`src/rtl/fifo_sync_param.sv`:
```
// Parametrised single-clock FIFO with exact flags, occupancy count and overflow/underflow strobes.
// Define FIFO_FWFT_EN for first-word-fall-through reads; otherwise reads are registered (1-cycle latency).
`timescale 1ns/1ps
module fifo_sync_param #(
    parameter int unsigned DATA_W   = 8,
    parameter int unsigned ADDR_W   = 4,
    parameter int unsigned AF_LEVEL = 14,
    parameter int unsigned AE_LEVEL = 2
) (
    input  logic              i_clk,
    input  logic              i_rst,
    input  logic              i_wr_en,
    input  logic [DATA_W-1:0] i_din,
    input  logic              i_rd_en,
    output logic              o_valid,
    output logic [DATA_W-1:0] o_dout,
    output logic              o_empty,
    output logic              o_full,
    output logic              o_almost_empty,
    output logic              o_almost_full,
    output logic [ADDR_W:0]   o_count,
    output logic              o_overflow,
    output logic              o_underflow
);

    localparam int unsigned     DEPTH    = 2 ** ADDR_W;
    localparam logic [ADDR_W:0] LP_DEPTH = (ADDR_W + 1)'(DEPTH);
    localparam logic [ADDR_W:0] LP_AF    = (ADDR_W + 1)'(AF_LEVEL);
    localparam logic [ADDR_W:0] LP_AE    = (ADDR_W + 1)'(AE_LEVEL);
    localparam logic [ADDR_W:0] LP_ONE   = (ADDR_W + 1)'(1);

    logic [DATA_W-1:0] r_mem [DEPTH];
    logic [ADDR_W:0]   r_wr_ptr;
    logic [ADDR_W:0]   r_rd_ptr;
    logic              r_empty;
    logic              r_full;
    logic              r_ae;
    logic              r_af;
    logic              r_ovf;
    logic              r_udf;

    logic              w_wr_acc;
    logic              w_rd_acc;
    logic [ADDR_W:0]   w_wr_ptr_nxt;
    logic [ADDR_W:0]   w_rd_ptr_nxt;
    logic [ADDR_W:0]   w_count_nxt;

    // Occupancy is the wrap-aware pointer distance; flags are precomputed from the next count.
    always_comb begin
        w_wr_acc     = i_wr_en & ~r_full;
        w_rd_acc     = i_rd_en & ~r_empty;
        w_wr_ptr_nxt = r_wr_ptr + (w_wr_acc ? LP_ONE : '0);
        w_rd_ptr_nxt = r_rd_ptr + (w_rd_acc ? LP_ONE : '0);
        w_count_nxt  = w_wr_ptr_nxt - w_rd_ptr_nxt;
    end

    always_ff @(posedge i_clk or posedge i_rst) begin
        if (i_rst) begin
            r_wr_ptr <= '0;
            r_rd_ptr <= '0;
            r_empty  <= 1'b1;
            r_full   <= 1'b0;
            r_ae     <= 1'b1;
            r_af     <= 1'b0;
            r_ovf    <= 1'b0;
            r_udf    <= 1'b0;
        end else begin
            r_wr_ptr <= w_wr_ptr_nxt;
            r_rd_ptr <= w_rd_ptr_nxt;
            r_empty  <= (w_count_nxt == '0);
            r_full   <= (w_count_nxt == LP_DEPTH);
            r_ae     <= (w_count_nxt <= LP_AE);
            r_af     <= (w_count_nxt >= LP_AF);
            r_ovf    <= i_wr_en & r_full;
            r_udf    <= i_rd_en & r_empty;
        end
    end

    always_ff @(posedge i_clk) begin
        if (w_wr_acc) begin
            r_mem[r_wr_ptr[ADDR_W-1:0]] <= i_din;
        end
    end

`ifdef FIFO_FWFT_EN
    // Head word is shown combinationally from the array; zero while nothing is stored.
    always_comb begin
        o_valid = ~r_empty;
        o_dout  = r_empty ? '0 : r_mem[r_rd_ptr[ADDR_W-1:0]];
    end
`else
    logic              r_valid;
    logic [DATA_W-1:0] r_dout;

    always_ff @(posedge i_clk or posedge i_rst) begin
        if (i_rst) begin
            r_valid <= 1'b0;
            r_dout  <= '0;
        end else begin
            r_valid <= w_rd_acc;
            if (w_rd_acc) begin
                r_dout <= r_mem[r_rd_ptr[ADDR_W-1:0]];
            end
        end
    end

    always_comb begin
        o_valid = r_valid;
        o_dout  = r_dout;
    end
`endif

    always_comb begin
        o_empty        = r_empty;
        o_full         = r_full;
        o_almost_empty = r_ae;
        o_almost_full  = r_af;
        o_count        = r_wr_ptr - r_rd_ptr;
        o_overflow     = r_ovf;
        o_underflow    = r_udf;
    end

endmodule
```
`config.mk`:
```
export PLATFORM = asap7
export DESIGN_NAME = fifo_sync_param
export DESIGN_NICKNAME = d
export VERILOG_FILES = /design/src/rtl/fifo_sync_param.sv
export SDC_FILE = /design/constraint.sdc
export NUM_CORES = 1
export LEC_CHECK = 0
export BUFFER_PORTS_ARGS = -buffer_cell BUFx2_ASAP7_75t_R
export CAP_MARGIN = 0
export CORE_MARGIN = 1
export CORE_UTILIZATION = 60
export CORNER = TC
export CTS_BUF_LIST = BUFx4_ASAP7_75t_R BUFx8_ASAP7_75t_R
export CTS_CLUSTER_SIZE = 12
export DETAILED_ROUTE_END_ITERATION = 7
export GPL_ROUTABILITY_DRIVEN = 0
export PLACE_DENSITY = 0.77
export SYNTH_ARGS = -nofsm -noshare
export SYNTH_HDL_FRONTEND = slang
export SYNTH_SLANG_ARGS = --single-unit
```
`constraint.sdc`:
```
# times in ps, capacitances in fF
create_clock -name i_clk -period 1140 [get_ports i_clk]
set_input_delay 57 -clock i_clk [delete_from_list [all_inputs] [get_ports i_clk]]
set_output_delay 57 -clock i_clk [all_outputs]
set_load 3 [all_outputs]
```
Word-level counts from Yosys, hierarchy flattened
Memory sizes are Yosys's and may differ from the RTL's. A register that Yosys moved wholly into a read port is not among the register bits.
Index checks and enable logic that the tools add are counted.

storage, ports and cells
  bits in registers = 17
  RAM bits = 128
  input bits = 12
  output and inout port bits = 20
  word-level logic and storage cells = 28
  memories = 1

memory list
  name   words  width  rd ports  clocked after memory_dff  write ports  line  RTL
  r_mem  16     8      1         1                         1            32    logic [DATA_W-1:0] r_mem [DEPTH];

operators by class
  add/sub/neg operators = 4
  $lt $le $gt $ge = 2
  eq/ne operators = 1
  multiplexer cells = 4
  bitwise gates (word level) = 6
  reductions and logical operators = 1

operator list
  cell                count
  $add 5x1->5         2
  $sub 5x5->5         2
  $eq 5x5->1 const B  1
  $ge 5x4->1 const B  1
  $le 5x2->1 const B  1
  $logic_not 5->1     1
  $and 1x1->1         4
  $mux 1              4
  $not 1->1           2

Depth between registers and ports, before layout
Gate-level depths: netlist of the first run.

  depth after elaboration = 6
  mapped depth = 12

Worst setup path after synthesis of the first run
Ideal clock, no wire load.

  path type = register to register
  start = reg r_rd_ptr[0]
  end = reg r_ae (netlist: o_almost_empty)
  arrival time = 393.8 ps
  data required time = 1116.9 ps
  slack = 723.2 ps
  cell stages (with the launch flop) = 12
  buffers on the path = 2
  path through = DFFASRHQNx1 BUFx12f BUFx6f OR3x1 AND2x2 FAx1 FAx1 FAx1 XOR2x2 XNOR2x2 XNOR2x1 AND4x1

between the ends
  longest elaborated chain between the ends = 3

ends and longest elaborated chain
  element                    line  RTL
  start, declared            34    logic [ADDR_W:0] r_rd_ptr;
  start signal, assigned     69    r_rd_ptr <= w_rd_ptr_nxt;
  $add 5x1->5                53    w_rd_ptr_nxt = r_rd_ptr + (w_rd_acc ? LP_ONE : '0);
  named net w_rd_ptr_nxt[1]  45    logic [ADDR_W:0] w_rd_ptr_nxt;
  $sub 5x5->5                54    w_count_nxt = w_wr_ptr_nxt - w_rd_ptr_nxt;
  $le 5x2->1                 72    r_ae <= (w_count_nxt <= LP_AE);
  end signal, assigned       72
  end, declared              37    logic r_ae;

The timed path passes the listed nets, and every way through them passes these cells.

Final worst setup path of the first run
  start = reg r_rd_ptr[0]
  end = out o_count[4]

between the ends
  longest elaborated chain between the ends = 1

ends and longest elaborated chain
  element        line  RTL
  $sub 5x5->5    118   o_count = r_wr_ptr - r_rd_ptr;
  end, declared  21    output logic [ADDR_W:0] o_count,

No other way between the ends.

==> metrics.csv, run 1 <==
metric;value;unit
most_frequent_cp_cell;FAx1_ASAP7_75t_R;
grt_setup_unrepaired;no;
synth.top_cell.area_share;35.5;%
fillers;910;
critical_path_arrival;500;ps
detail_route.wirelength;2000;µm
switching_share_of_power;36.8;%
top_usage_layer;M2;
layout.core_utilization;64.9;%
register_area;46.8;µm²
layout.cells.non_filler;924;
critPathRequiredTime;1083;ps
detail_route.vias_per_cell;7.43;
die_y;15.2;µm
worst_hold_check_slack;15.6;ps
net-switching-power;0.334;mW
worstHoldPathType;primary input to flip-flop;
dp_hpwl;1320;µm
ys_async_sr_fraction;16.3;%
clockBufferDepth;2;
clock_power_share;13.6;%
dr_total_vias;6867;
drt_first_iter_violations;199;
criticalPathCategory;flip-flop to output pin;
synth-warning-count;1;
first_pass_grt_wire_length;3130;µm
clk-insertion-delay-late;80;ps
areaGrowthSynthToFinish;5.32;%
cell_with_the_most_instances_after_synthesis;DFFHQNx1_ASAP7_75t_R;
grt.m2_usage;25.4;%
yosys.cell_types.count;32;
critical_path_peak_fanout;117;
dominantRegCellSynth;DFFHQNx1_ASAP7_75t_R;
skew;5.62;ps
maxCapViolCount;0;
power_per_cell_area;8200;nW/µm²
tightest_slew;242;ps
timing.setup.tns;0;ps
finalHoldViolCount;0;
post_synth_main_area_contributors;DFFHQNx1_ASAP7_75t_R (35%), NAND2x1_ASAP7_75t_R (10%), DFFASRHQNx1_ASAP7_75t_R (9.0%), AO21x1_ASAP7_75t_R (8.1%), OA21x2_ASAP7_75t_R (6.2%);
antenna_cells_inserted;0;
p_leak;83.6;nW
cts.clk_slew.worst_paths;20;ps
max_stage_delay;67;ps
gr-usage-m3;22.0;%
grt_remaining_overflow;0;
cts-resized-gates;0;
num_io_pins;32;
synth_largest_area_cell;DFFHQNx1_ASAP7_75t_R;
postLayoutCellArea;111;µm²
ffs_latches_synth;153;
dp_cells;890;
synth_top_cells_by_count;DFFHQNx1_ASAP7_75t_R (128), NAND2x1_ASAP7_75t_R (124), AO21x1_ASAP7_75t_R (97), INVx1_ASAP7_75t_R (83), OA21x2_ASAP7_75t_R (64);
cts_tree;done;
crit_path_start_kind;flip-flop;
cp-end-kind;output pin;
firstDrtPassIters;4;
crit_chain;BUFx6f, INVx5, AND2x2, FAx1, INVx1, FAx1, INVx1, FAx1, XNOR2x2, BUFx2;
multi_input_area;48.9;µm²
fin_nets;833;
pwr-share-seq;39.3;%
grt_max_degree;118;
synthesis.instances;794;
max_slew_margin;24.3;%
cts-htree-levels;4;
floorplan.die_area;232;µm²
netlist_area;105;µm²
grt.m4_usage;2.54;%
placementRows;48;
synth.yosys.seq_area_share;44.5;%
postRouteAntennaNets;0;
finalSetupViolations;0;
min_tclk_post_route;557;ps
wire_per_inst;2.17;µm
root_buffer;BUFx4_ASAP7_75t_R;
ir_worst_vdd;0.00283;V
grt_pass1_vias;6210;
cts_sinks;153;
route.detailed.drc;0;
power.share.combinational;47.1;%
die_w;15.2;µm
status;completed;
core-area;171;µm²
post-route-period-util;48.8;%
timing.fmax;1800;MHz
dpl-instance-area;106;µm²
cts_inserted_buffers;17;
post_route_cells_drive_above_1_share;27.5;%
syn_area_per_cell;0.133;µm²
floorplan.initialDensity;61.6;%
cell_internal_pwr;0.575;mW
port_buffers;31;
slowest_stage;BUFx6f_ASAP7_75t_R;
timing_max_transition_violations_final;0;
tot_gr_track_use;10.8;%
routing by layer:
metal  wire [µm]  vias up
M3          1010      410
M2           758     3789
M6             0        0
M4           186       48
M7             0        -
M1             -     2620
M5            45        0
power by group through the flow:
stage	Sequential [mW]	Combinational, mW	Clock (mW)
finish	0.357	0.428	0.124
detailed placement	0.364	0.423	0
floorplan	0.355	0.398	0
CTS	0.358	0.426	0.124
global route	0.362	0.445	0.129
global placement	0.363	0.418	0
final cells by class:
cell class | instances | share of cell area, %
multi-input combinational | 497 | 44.1
sequential | 153 | 42.2
inverter | 87 | 3.56
clock buffer | 17 | 2.62
tap | 96 | 2.53
timing repair buffer | 34 | 2.30
clock inverter | 15 | 1.70
tie | 25 | 0.986
cells by family after synthesis:
kind of cell / share of synthesized area [%]
compound gates: 21.2
xor+xnor: 2.45
fa+ha+maj: 1.16
buf+inv: 9.06
flops: 44.5
other cells: 0.0416
simple gates: 21.7
through the flow:
step,power [mW],setup WS (ps)
finish,0.909,583
global route,0.936,568
CTS,0.907,581
detailed placement,0.787,630
global placement,0.781,638
floorplan,0.753,723
worst paths after layout:
| kind | startpoint | endpoint | slack, ps | cells after the start |
|---|---|---|---|---|
| worst max-delay path | r_rd_ptr[0] | o_count[4] | 583 | 10 |
| worst min-delay path | i_rd_en | o_underflow | 16 | 3 |
| worst max register to register | r_rd_ptr[0] | o_almost_empty | 630 | 11 |
| worst min register to register | r_mem[9][0] | r_mem[9][0] | 65 | 2 |
| max in group asynchronous | i_rst | o_almost_empty | 1022 | 2 |
| min in group asynchronous | i_rst | o_underflow | 28 | 2 |
repair_timing:
action                                  in CTS  in global routing
endpoints found under the setup margin       0                  0
endpoints found under the hold margin        1                  1
hold buffers                                 1                  1
setup buffers                                0                  0
registers in the layout (all words and copies together), names as in the netlist:
name and flops:
o_almost_empty 1, o_almost_full 1, o_dout 8, o_empty 1, o_full 1, o_overflow 1
o_underflow 1, o_valid 1, r_mem 128, r_rd_ptr 5, r_wr_ptr 5
worst max-delay path: cells and delay by family (launching register included):
family	cells	cell delay (ps)
XOR/XNOR	1	43
AND/OR/NAND/NOR	1	39
adder cells (fa/ha/maj)	3	70
buffers and inverters	5	180
flip-flops	1	60
layout by cell type, fill, tap and decap left out, drive strengths merged:
cell / n
AO33: 5
OR4: 16
INV: 100
OA21: 64
BUF: 51
NOR2: 58
AND3: 23
OR3: 7
TIEHI: 25
CKINVDC: 2
NAND2: 127
XOR2: 6
DFFHQN: 128
AND4: 4
XNOR2: 10
AO21: 97
OR2: 2
OA211: 54
AND2: 14
OR5: 2
DFFASRHQN: 25
OAI21: 2
FA: 6
No activity file was read; power rests on OpenSTA's default activity.
==> run 2, diff against run 1 <==
--- a/config.mk
+++ b/config.mk
@@ -5,16 +5,17 @@
 export SDC_FILE = /design/constraint.sdc
 export NUM_CORES = 1
 export LEC_CHECK = 0
+export ABC_AREA = 1
 export BUFFER_PORTS_ARGS = -buffer_cell BUFx2_ASAP7_75t_R
 export CAP_MARGIN = 0
 export CORE_MARGIN = 1
-export CORE_UTILIZATION = 60
+export CORE_UTILIZATION = 57
 export CORNER = TC
 export CTS_BUF_LIST = BUFx4_ASAP7_75t_R BUFx8_ASAP7_75t_R
 export CTS_CLUSTER_SIZE = 12
 export DETAILED_ROUTE_END_ITERATION = 7
 export GPL_ROUTABILITY_DRIVEN = 0
-export PLACE_DENSITY = 0.77
+export PLACE_DENSITY = 0.76
 export SYNTH_ARGS = -nofsm -noshare
 export SYNTH_HDL_FRONTEND = slang
 export SYNTH_SLANG_ARGS = --single-unit
==> constraint.sdc (replaced) <==
# times in ps, capacitances in fF
create_clock -name i_clk -period 450 [get_ports i_clk]
set_input_delay 22.5 -clock i_clk [delete_from_list [all_inputs] [get_ports i_clk]]
set_output_delay 22.5 -clock i_clk [all_outputs]
set_load 3 [all_outputs]
==> metrics.csv, run 2 <==
metric;value;unit
register_area;46.8;µm²
synth.top_cell.area_share;34.2;%
synth_top_cells_by_count;AO21x1_ASAP7_75t_R (195), DFFHQNx1_ASAP7_75t_R (128), NOR2x1_ASAP7_75t_R (95), OA21x2_ASAP7_75t_R (49), NAND2x1_ASAP7_75t_R (45);
critical_path_arrival;409;ps
synth.yosys.seq_area_share;42.9;%
internal_reg_to_reg_setup_slack;31;ps
synth_largest_area_cell;DFFHQNx1_ASAP7_75t_R;
detail_route.vias_per_cell;7.42;
worstReg2RegEnd;o_empty;
mostFrequentLayoutCells;AO21x1_ASAP7_75t_R (195), DFFHQNx1_ASAP7_75t_R (128), NOR2x1_ASAP7_75t_R (95);
die_w;15.8;µm
clockBufferDepth;2;
maxCapViolCount;0;
grt_pass1_vias;6461;
grt.m2_usage;24.7;%
syn_area_per_cell;0.137;µm²
areaGrowthSynthToFinish;4.81;%
wire_per_inst;2.22;µm
min_tclk_post_route;432;ps
clk-insertion-delay-late;80;ps
floorplan.die_area;251;µm²
grt_remaining_overflow;0;
floorplan.initialDensity;58.7;%
pwr-share-seq;37.4;%
tot_gr_track_use;10.4;%
ir_worst_vdd;0.00571;V
mostFrequentLayoutCell;AO21x1_ASAP7_75t_R;
worstReg2RegStart;o_full;
antenna_cells_inserted;0;
post_route_cells_drive_above_1_share;24.9;%
cts_inserted_buffers;17;
max_slew_margin;27.9;%
post_synth_main_area_contributors;DFFHQNx1_ASAP7_75t_R (34%), AO21x1_ASAP7_75t_R (16%), DFFASRHQNx1_ASAP7_75t_R (8.7%), NOR2x1_ASAP7_75t_R (7.6%), OA21x2_ASAP7_75t_R (4.6%);
first_pass_grt_wire_length;3300;µm
grt_max_degree;61;
finalSetupViolations;0;
timing_max_transition_violations_final;0;
fin_nets;849;
cts_tree;done;
critPathRequiredTime;428;ps
p_leak;84.1;nW
dominantRegCellSynth;DFFHQNx1_ASAP7_75t_R;
power_per_cell_area;21500;nW/µm²
net-switching-power;0.924;mW
postLayoutSetupSlackWorst;18.0;ps
grt.m4_usage;3.31;%
worstHoldPathType;primary input to flip-flop;
detail_route.wirelength;2090;µm
timing.critical_path.from;r_rd_ptr[0];
cell_with_the_most_instances_after_synthesis;AO21x1_ASAP7_75t_R;
reg2reg_depth;11;
die_y;15.8;µm
status;completed;
root_buffer;BUFx4_ASAP7_75t_R;
clock_power_share;12.4;%
timing.fmax;2310;MHz
cp-end-kind;output pin;
route.detailed.drc;0;
tightest_slew;231;ps
cell_internal_pwr;1.54;mW
criticalPathCategory;flip-flop to output pin;
largest_reg_flops;128;
yosys.cell_types.count;33;
synth-warning-count;1;
switching_share_of_power;37.5;%
post-route-period-util;96.0;%
drt_first_iter_violations;140;
hold_path_startpoint;i_rd_en;
cts-htree-levels;4;
min_path_cells;4;
cts.clk_slew.worst_paths;16;ps
netlist_area;109;µm²
top_usage_layer;M2;
dp_hpwl;1370;µm
core-area;186;µm²
grt_setup_unrepaired;no;
multi_input_area;52.6;µm²
hold_path_end;r_rd_ptr[0];
postRouteAntennaNets;0;
gr-usage-m3;20.6;%
fillers;937;
skew;5.67;ps
ffs_latches_synth;153;
firstDrtPassIters;4;
timing.setup.tns;0;ps
placementRows;50;
port_buffers;31;
power.share.combinational;50.2;%
ys_async_sr_fraction;16.3;%
dr_total_vias;6993;
pre_cts_worst_setup_slack;25.8;ps
finalHoldViolCount;0;
crit_path_start_kind;flip-flop;
num_io_pins;32;
cts_sinks;153;
critical_path_peak_fanout;17;
synthesis.instances;794;
==> run 2: changes by cell type in the layout (fill, tap and decap cells not counted), moves of 15 or more <==
cell	delta
AO21x1_ASAP7_75t_R	+98
AOI21x1_ASAP7_75t_R	+36
NAND2x1_ASAP7_75t_R	-79
INVx1_ASAP7_75t_R	-47
NOR2x1_ASAP7_75t_R	+37
OA21x2_ASAP7_75t_R	-15
OR4x1_ASAP7_75t_R	-16
AND3x1_ASAP7_75t_R	-15
OA211x2_ASAP7_75t_R	-54
==> run 2: what timing repair did <==
item                       in CTS  in global routing
gates resized for setup         1                  2
hold endpoints to repair      156                  0
setup buffers                   2                  3
setup endpoints to repair       1                  1
hold buffers                   14                  0
==> run 2: logic make-up after synthesis <==
kind of cell / after synthesis / share of synthesized area [%]
AOI/OAI and AO/OA: 305 / 26.8
and+or+nand+nor: 207 / 18.3
DFF: 153 / 42.9
buffers and inverters: 108 / 8.78
xor gates and xnor gates: 14 / 2.07
adders and majority gates: 6 / 1.12
other: 1 / 0.0401
==> run 2: worst max path at each step <==
stage	endpoint	slack [ps]	cells after the start
6_report	o_count[4]	18	11
5_1_grt	o_count[4]	0.7	11
4_1_cts	o_count[4]	8	9
3_5_place_dp	o_empty	26	11
3_3_place_gp	o_empty	37	11
2_1_floorplan	o_empty	55	13
==> run 2: worst max-delay path: stages, from the launching register on <==
cell and delay, ps:
DFFASRHQNx1_ASAP7_75t_R 61, BUFx5_ASAP7_75t_R 37, INVx3_ASAP7_75t_R 10, AND2x2_ASAP7_75t_R 21
FAx1_ASAP7_75t_R 21, INVx1_ASAP7_75t_R 19, FAx1_ASAP7_75t_R 23, INVx1_ASAP7_75t_R 19
FAx1_ASAP7_75t_R 27, XOR2x2_ASAP7_75t_R 34, XOR2x2_ASAP7_75t_R 32, BUFx2_ASAP7_75t_R 23
==> run 2: power by group through the flow <==
stage	Sequential [mW]	Combinational, mW	Clock [mW]
3_5_place_dp	0.940	1.21	0
6_report	0.921	1.24	0.305
2_1_floorplan	0.910	1.13	0
5_1_grt	0.932	1.29	0.319
3_3_place_gp	0.936	1.19	0
4_1_cts	0.923	1.23	0.306
==> run 2: per-layer routing <==
| layer | up-vias | routed length, µm |
|---|---|---|
| M1 | 2664 | - |
| M2 | 3888 | 808 |
| M3 | 403 | 1030 |
| M4 | 38 | 218 |
| M5 | 0 | 36 |
| M6 | 0 | 0 |
| M7 | - | 0 |
==> run 2: layout make-up <==
type | instances | share of cell area (%)
Clock buffer | 22 | 3.18
Clock inverter | 8 | 0.523
Inverter | 41 | 1.66
Multi-Input combinational cell | 532 | 46.0
Sequential cell | 153 | 40.9
Tap cell | 100 | 2.55
Tie cell | 25 | 0.957
Timing Repair Buffer | 61 | 4.15
==> run 2: metrics by stage <==
stage / hold WS [ps] / utilization (%) / area (µm²) / instances / total power [mW]
finish: 5.58 / 61.5 / 114 / 942 / 2.46
global route: 2.59 / 61.5 / 114 / 942 / 2.54
CTS: 3.88 / 61.3 / 114 / 939 / 2.46
detailed placement: 50.4 / 58.4 / 109 / 893 / 2.15
global placement: 50.1 / 58.4 / 109 / 893 / 2.13
floorplan: 29.3 / - / 110 / 818 / 2.04
==> run 3, diff against run 2 <==
--- a/config.mk
+++ b/config.mk
@@ -9,13 +9,14 @@
 export BUFFER_PORTS_ARGS = -buffer_cell BUFx2_ASAP7_75t_R
 export CAP_MARGIN = 0
 export CORE_MARGIN = 1
-export CORE_UTILIZATION = 57
+export CORE_UTILIZATION = 60
 export CORNER = TC
 export CTS_BUF_LIST = BUFx4_ASAP7_75t_R BUFx8_ASAP7_75t_R
 export CTS_CLUSTER_SIZE = 12
 export DETAILED_ROUTE_END_ITERATION = 7
 export GPL_ROUTABILITY_DRIVEN = 0
-export PLACE_DENSITY = 0.76
+export PLACE_DENSITY = 0.77
+export REMOVE_ABC_BUFFERS = 1
 export SYNTH_ARGS = -nofsm -noshare
 export SYNTH_HDL_FRONTEND = slang
 export SYNTH_SLANG_ARGS = --single-unit
==> constraint.sdc (replaced) <==
# times in ps, capacitances in fF
create_clock -name i_clk -period 430 [get_ports i_clk]
set_input_delay 21.5 -clock i_clk [delete_from_list [all_inputs] [get_ports i_clk]]
set_output_delay 21.5 -clock i_clk [all_outputs]
set_load 3 [all_outputs]
==> metrics.csv, run 3 (synthesis results as in run 2) <==
metric;value;unit
status;completed;
timing.setup.tns;0;ps
register_area;46.8;µm²
die_y;15.5;µm
drt_first_iter_violations;155;
postRouteAntennaNets;0;
clockBufferDepth;2;
finalHoldViolCount;0;
floorplan.initialDensity;61.3;%
die_w;15.5;µm
dp_hpwl;1340;µm
tot_gr_track_use;10.7;%
antenna_cells_inserted;0;
criticalPathCategory;flip-flop to flip-flop;
firstDrtPassIters;4;
hold_path_startpoint;i_wr_en;
cts_sinks;153;
p_leak;84.9;nW
worstReg2RegEnd;o_empty;
max_slew_margin;26.6;%
cts-htree-levels;4;
fin_nets;855;
worstReg2RegStart;o_full;
cts_inserted_buffers;17;
mostFrequentLayoutCell;AO21x1_ASAP7_75t_R;
placementRows;49;
cts_tree;done;
grt_max_degree;70;
mostFrequentLayoutCells;AO21x1_ASAP7_75t_R (195), DFFHQNx1_ASAP7_75t_R (128), NOR2x1_ASAP7_75t_R (95);
grt_pass1_vias;6412;
clk-insertion-delay-late;80;ps
floorplan.die_area;240;µm²
post_route_cells_drive_above_1_share;25.6;%
internal_reg_to_reg_setup_slack;12;ps
port_buffers;31;
grt_remaining_overflow;0;
layout.cells.non_filler;948;
dr_total_vias;7059;
critPathRequiredTime;487;ps
crit_path_start_kind;flip-flop;
timing.fmax;2390;MHz
critical_path_peak_fanout;3;
timing_max_transition_violations_final;0;
reg2reg_depth;11;
worst_hold_check_slack;5.00;ps
skew;5.50;ps
root_buffer;BUFx4_ASAP7_75t_R;
largest_reg_flops;128;
dp_cells;895;
multi_input_area;52.6;µm²
post-route-period-util;97.1;%
route.detailed.drc;0;
critical_path_arrival;475;ps
num_io_pins;32;
min_tclk_post_route;418;ps
worstHoldPathType;primary input to flip-flop;
core-area;178;µm²
dpl-instance-area;109;µm²
finalSetupViolations;0;
grt_setup_unrepaired;yes;
detail_route.wirelength;2070;µm
total_power;2.58;mW
hold_path_end;o_overflow;
min_path_cells;4;
maxCapViolCount;0;
postLayoutCellArea;115;µm²
cp-end-kind;flip-flop;
detail_route.vias_per_cell;7.45;
power_per_cell_area;22400;nW/µm²
tightest_slew;235;ps
cts.clk_slew.worst_paths;17;ps
areaGrowthSynthToFinish;5.32;%
first_pass_grt_wire_length;3290;µm
fillers;855;
wire_per_inst;2.18;µm
ir_worst_vdd;0.00649;V
[run 3: cell types whose count changed in the layout (fill, tap and decap cells not counted)]
cell / change
BUFx2_ASAP7_75t_R: +2
BUFx3_ASAP7_75t_R: +4
BUFx4_ASAP7_75t_R: -2
BUFx5_ASAP7_75t_R: -1
BUFx6f_ASAP7_75t_R: +1
INVx2_ASAP7_75t_R: +2
INVx3_ASAP7_75t_R: +2
INVx4_ASAP7_75t_R: -1
INVx6_ASAP7_75t_R: +1
[run 3: critical path, cell delays in order, from the launching register on]
cell	delay, ps
DFFASRHQNx1_ASAP7_75t_R	74
NAND2x2_ASAP7_75t_R	32
NOR2x2_ASAP7_75t_R	22
XOR2x2_ASAP7_75t_R	38
FAx1_ASAP7_75t_R	32
FAx1_ASAP7_75t_R	35
FAx1_ASAP7_75t_R	75
INVx1_ASAP7_75t_R	21
NAND2x1_ASAP7_75t_R	16
NOR2x1_ASAP7_75t_R	15
NAND2x1_ASAP7_75t_R	16
NOR3x1_ASAP7_75t_R	15
[run 3: cell type report]
cell class                 instances  share of cell area, %
clock buffer                      20                   2.98
tie                               25                  0.952
inverter                          41                   1.65
multi-input combinational        532                   45.8
timing repair buffer              67                   4.58
clock inverter                    12                  0.774
sequential                       153                   40.7
tap                               98                   2.49
[run 3: through the flow]
step / utilization (%) / setup WS, ps
after floorplan: - / -234
after global placement: 61.2 / 20.7
after detailed placement: 61.2 / 7.50
after CTS: 64.3 / 10.3
after global routing: 64.6 / -1.43
final: 64.6 / 12.3
[run 3: report_power, final]
group	internal, mW	total, mW	leakage, nW	switching, mW
combinational	0.645	1.31	45.6	0.663
clock	0.163	0.320	5.60	0.157
sequential	0.802	0.949	33.7	0.148
total	1.61	2.58	84.9	0.967
[run 3: per-layer routing]
| metal | track usage [%] | wire [µm] | vias up |
|---|---|---|---|
| M7 | 0 | 0 | - |
| M6 | 0 | 0 | 0 |
| M5 | 2.36 | 35 | 0 |
| M4 | 2.35 | 217 | 33 |
| M3 | 22.3 | 1040 | 424 |
| M2 | 25.2 | 775 | 3924 |
| M1 | - | - | 2678 |
[run 3: worst max path at each step]
| stage | from | end | slack [ps] | depth (start not counted) |
|---|---|---|---|---|
| after floorplan | r_rd_ptr[0] | o_count[4] | -234 | 9 |
| after global placement | o_full | o_empty | 21 | 11 |
| after detailed placement | o_full | o_empty | 7 | 11 |
| after CTS | r_wr_ptr[1] | o_count[4] | 10 | 9 |
| after global routing | o_full | o_empty | -1 | 11 |
| final | o_full | o_empty | 12 | 11 |
[run 3: repair_timing]
| action | 4_1_cts | 5_1_grt |
|---|---|---|
| gates resized for setup | 1 | 0 |
| hold buffers | 15 | 1 |
| gates cloned | 0 | 0 |
| endpoints found under the hold margin | 144 | 2 |
| endpoints found under the setup margin | 1 | 4 |
| setup buffers | 2 | 3 |
| pin swaps | 0 | 2 |
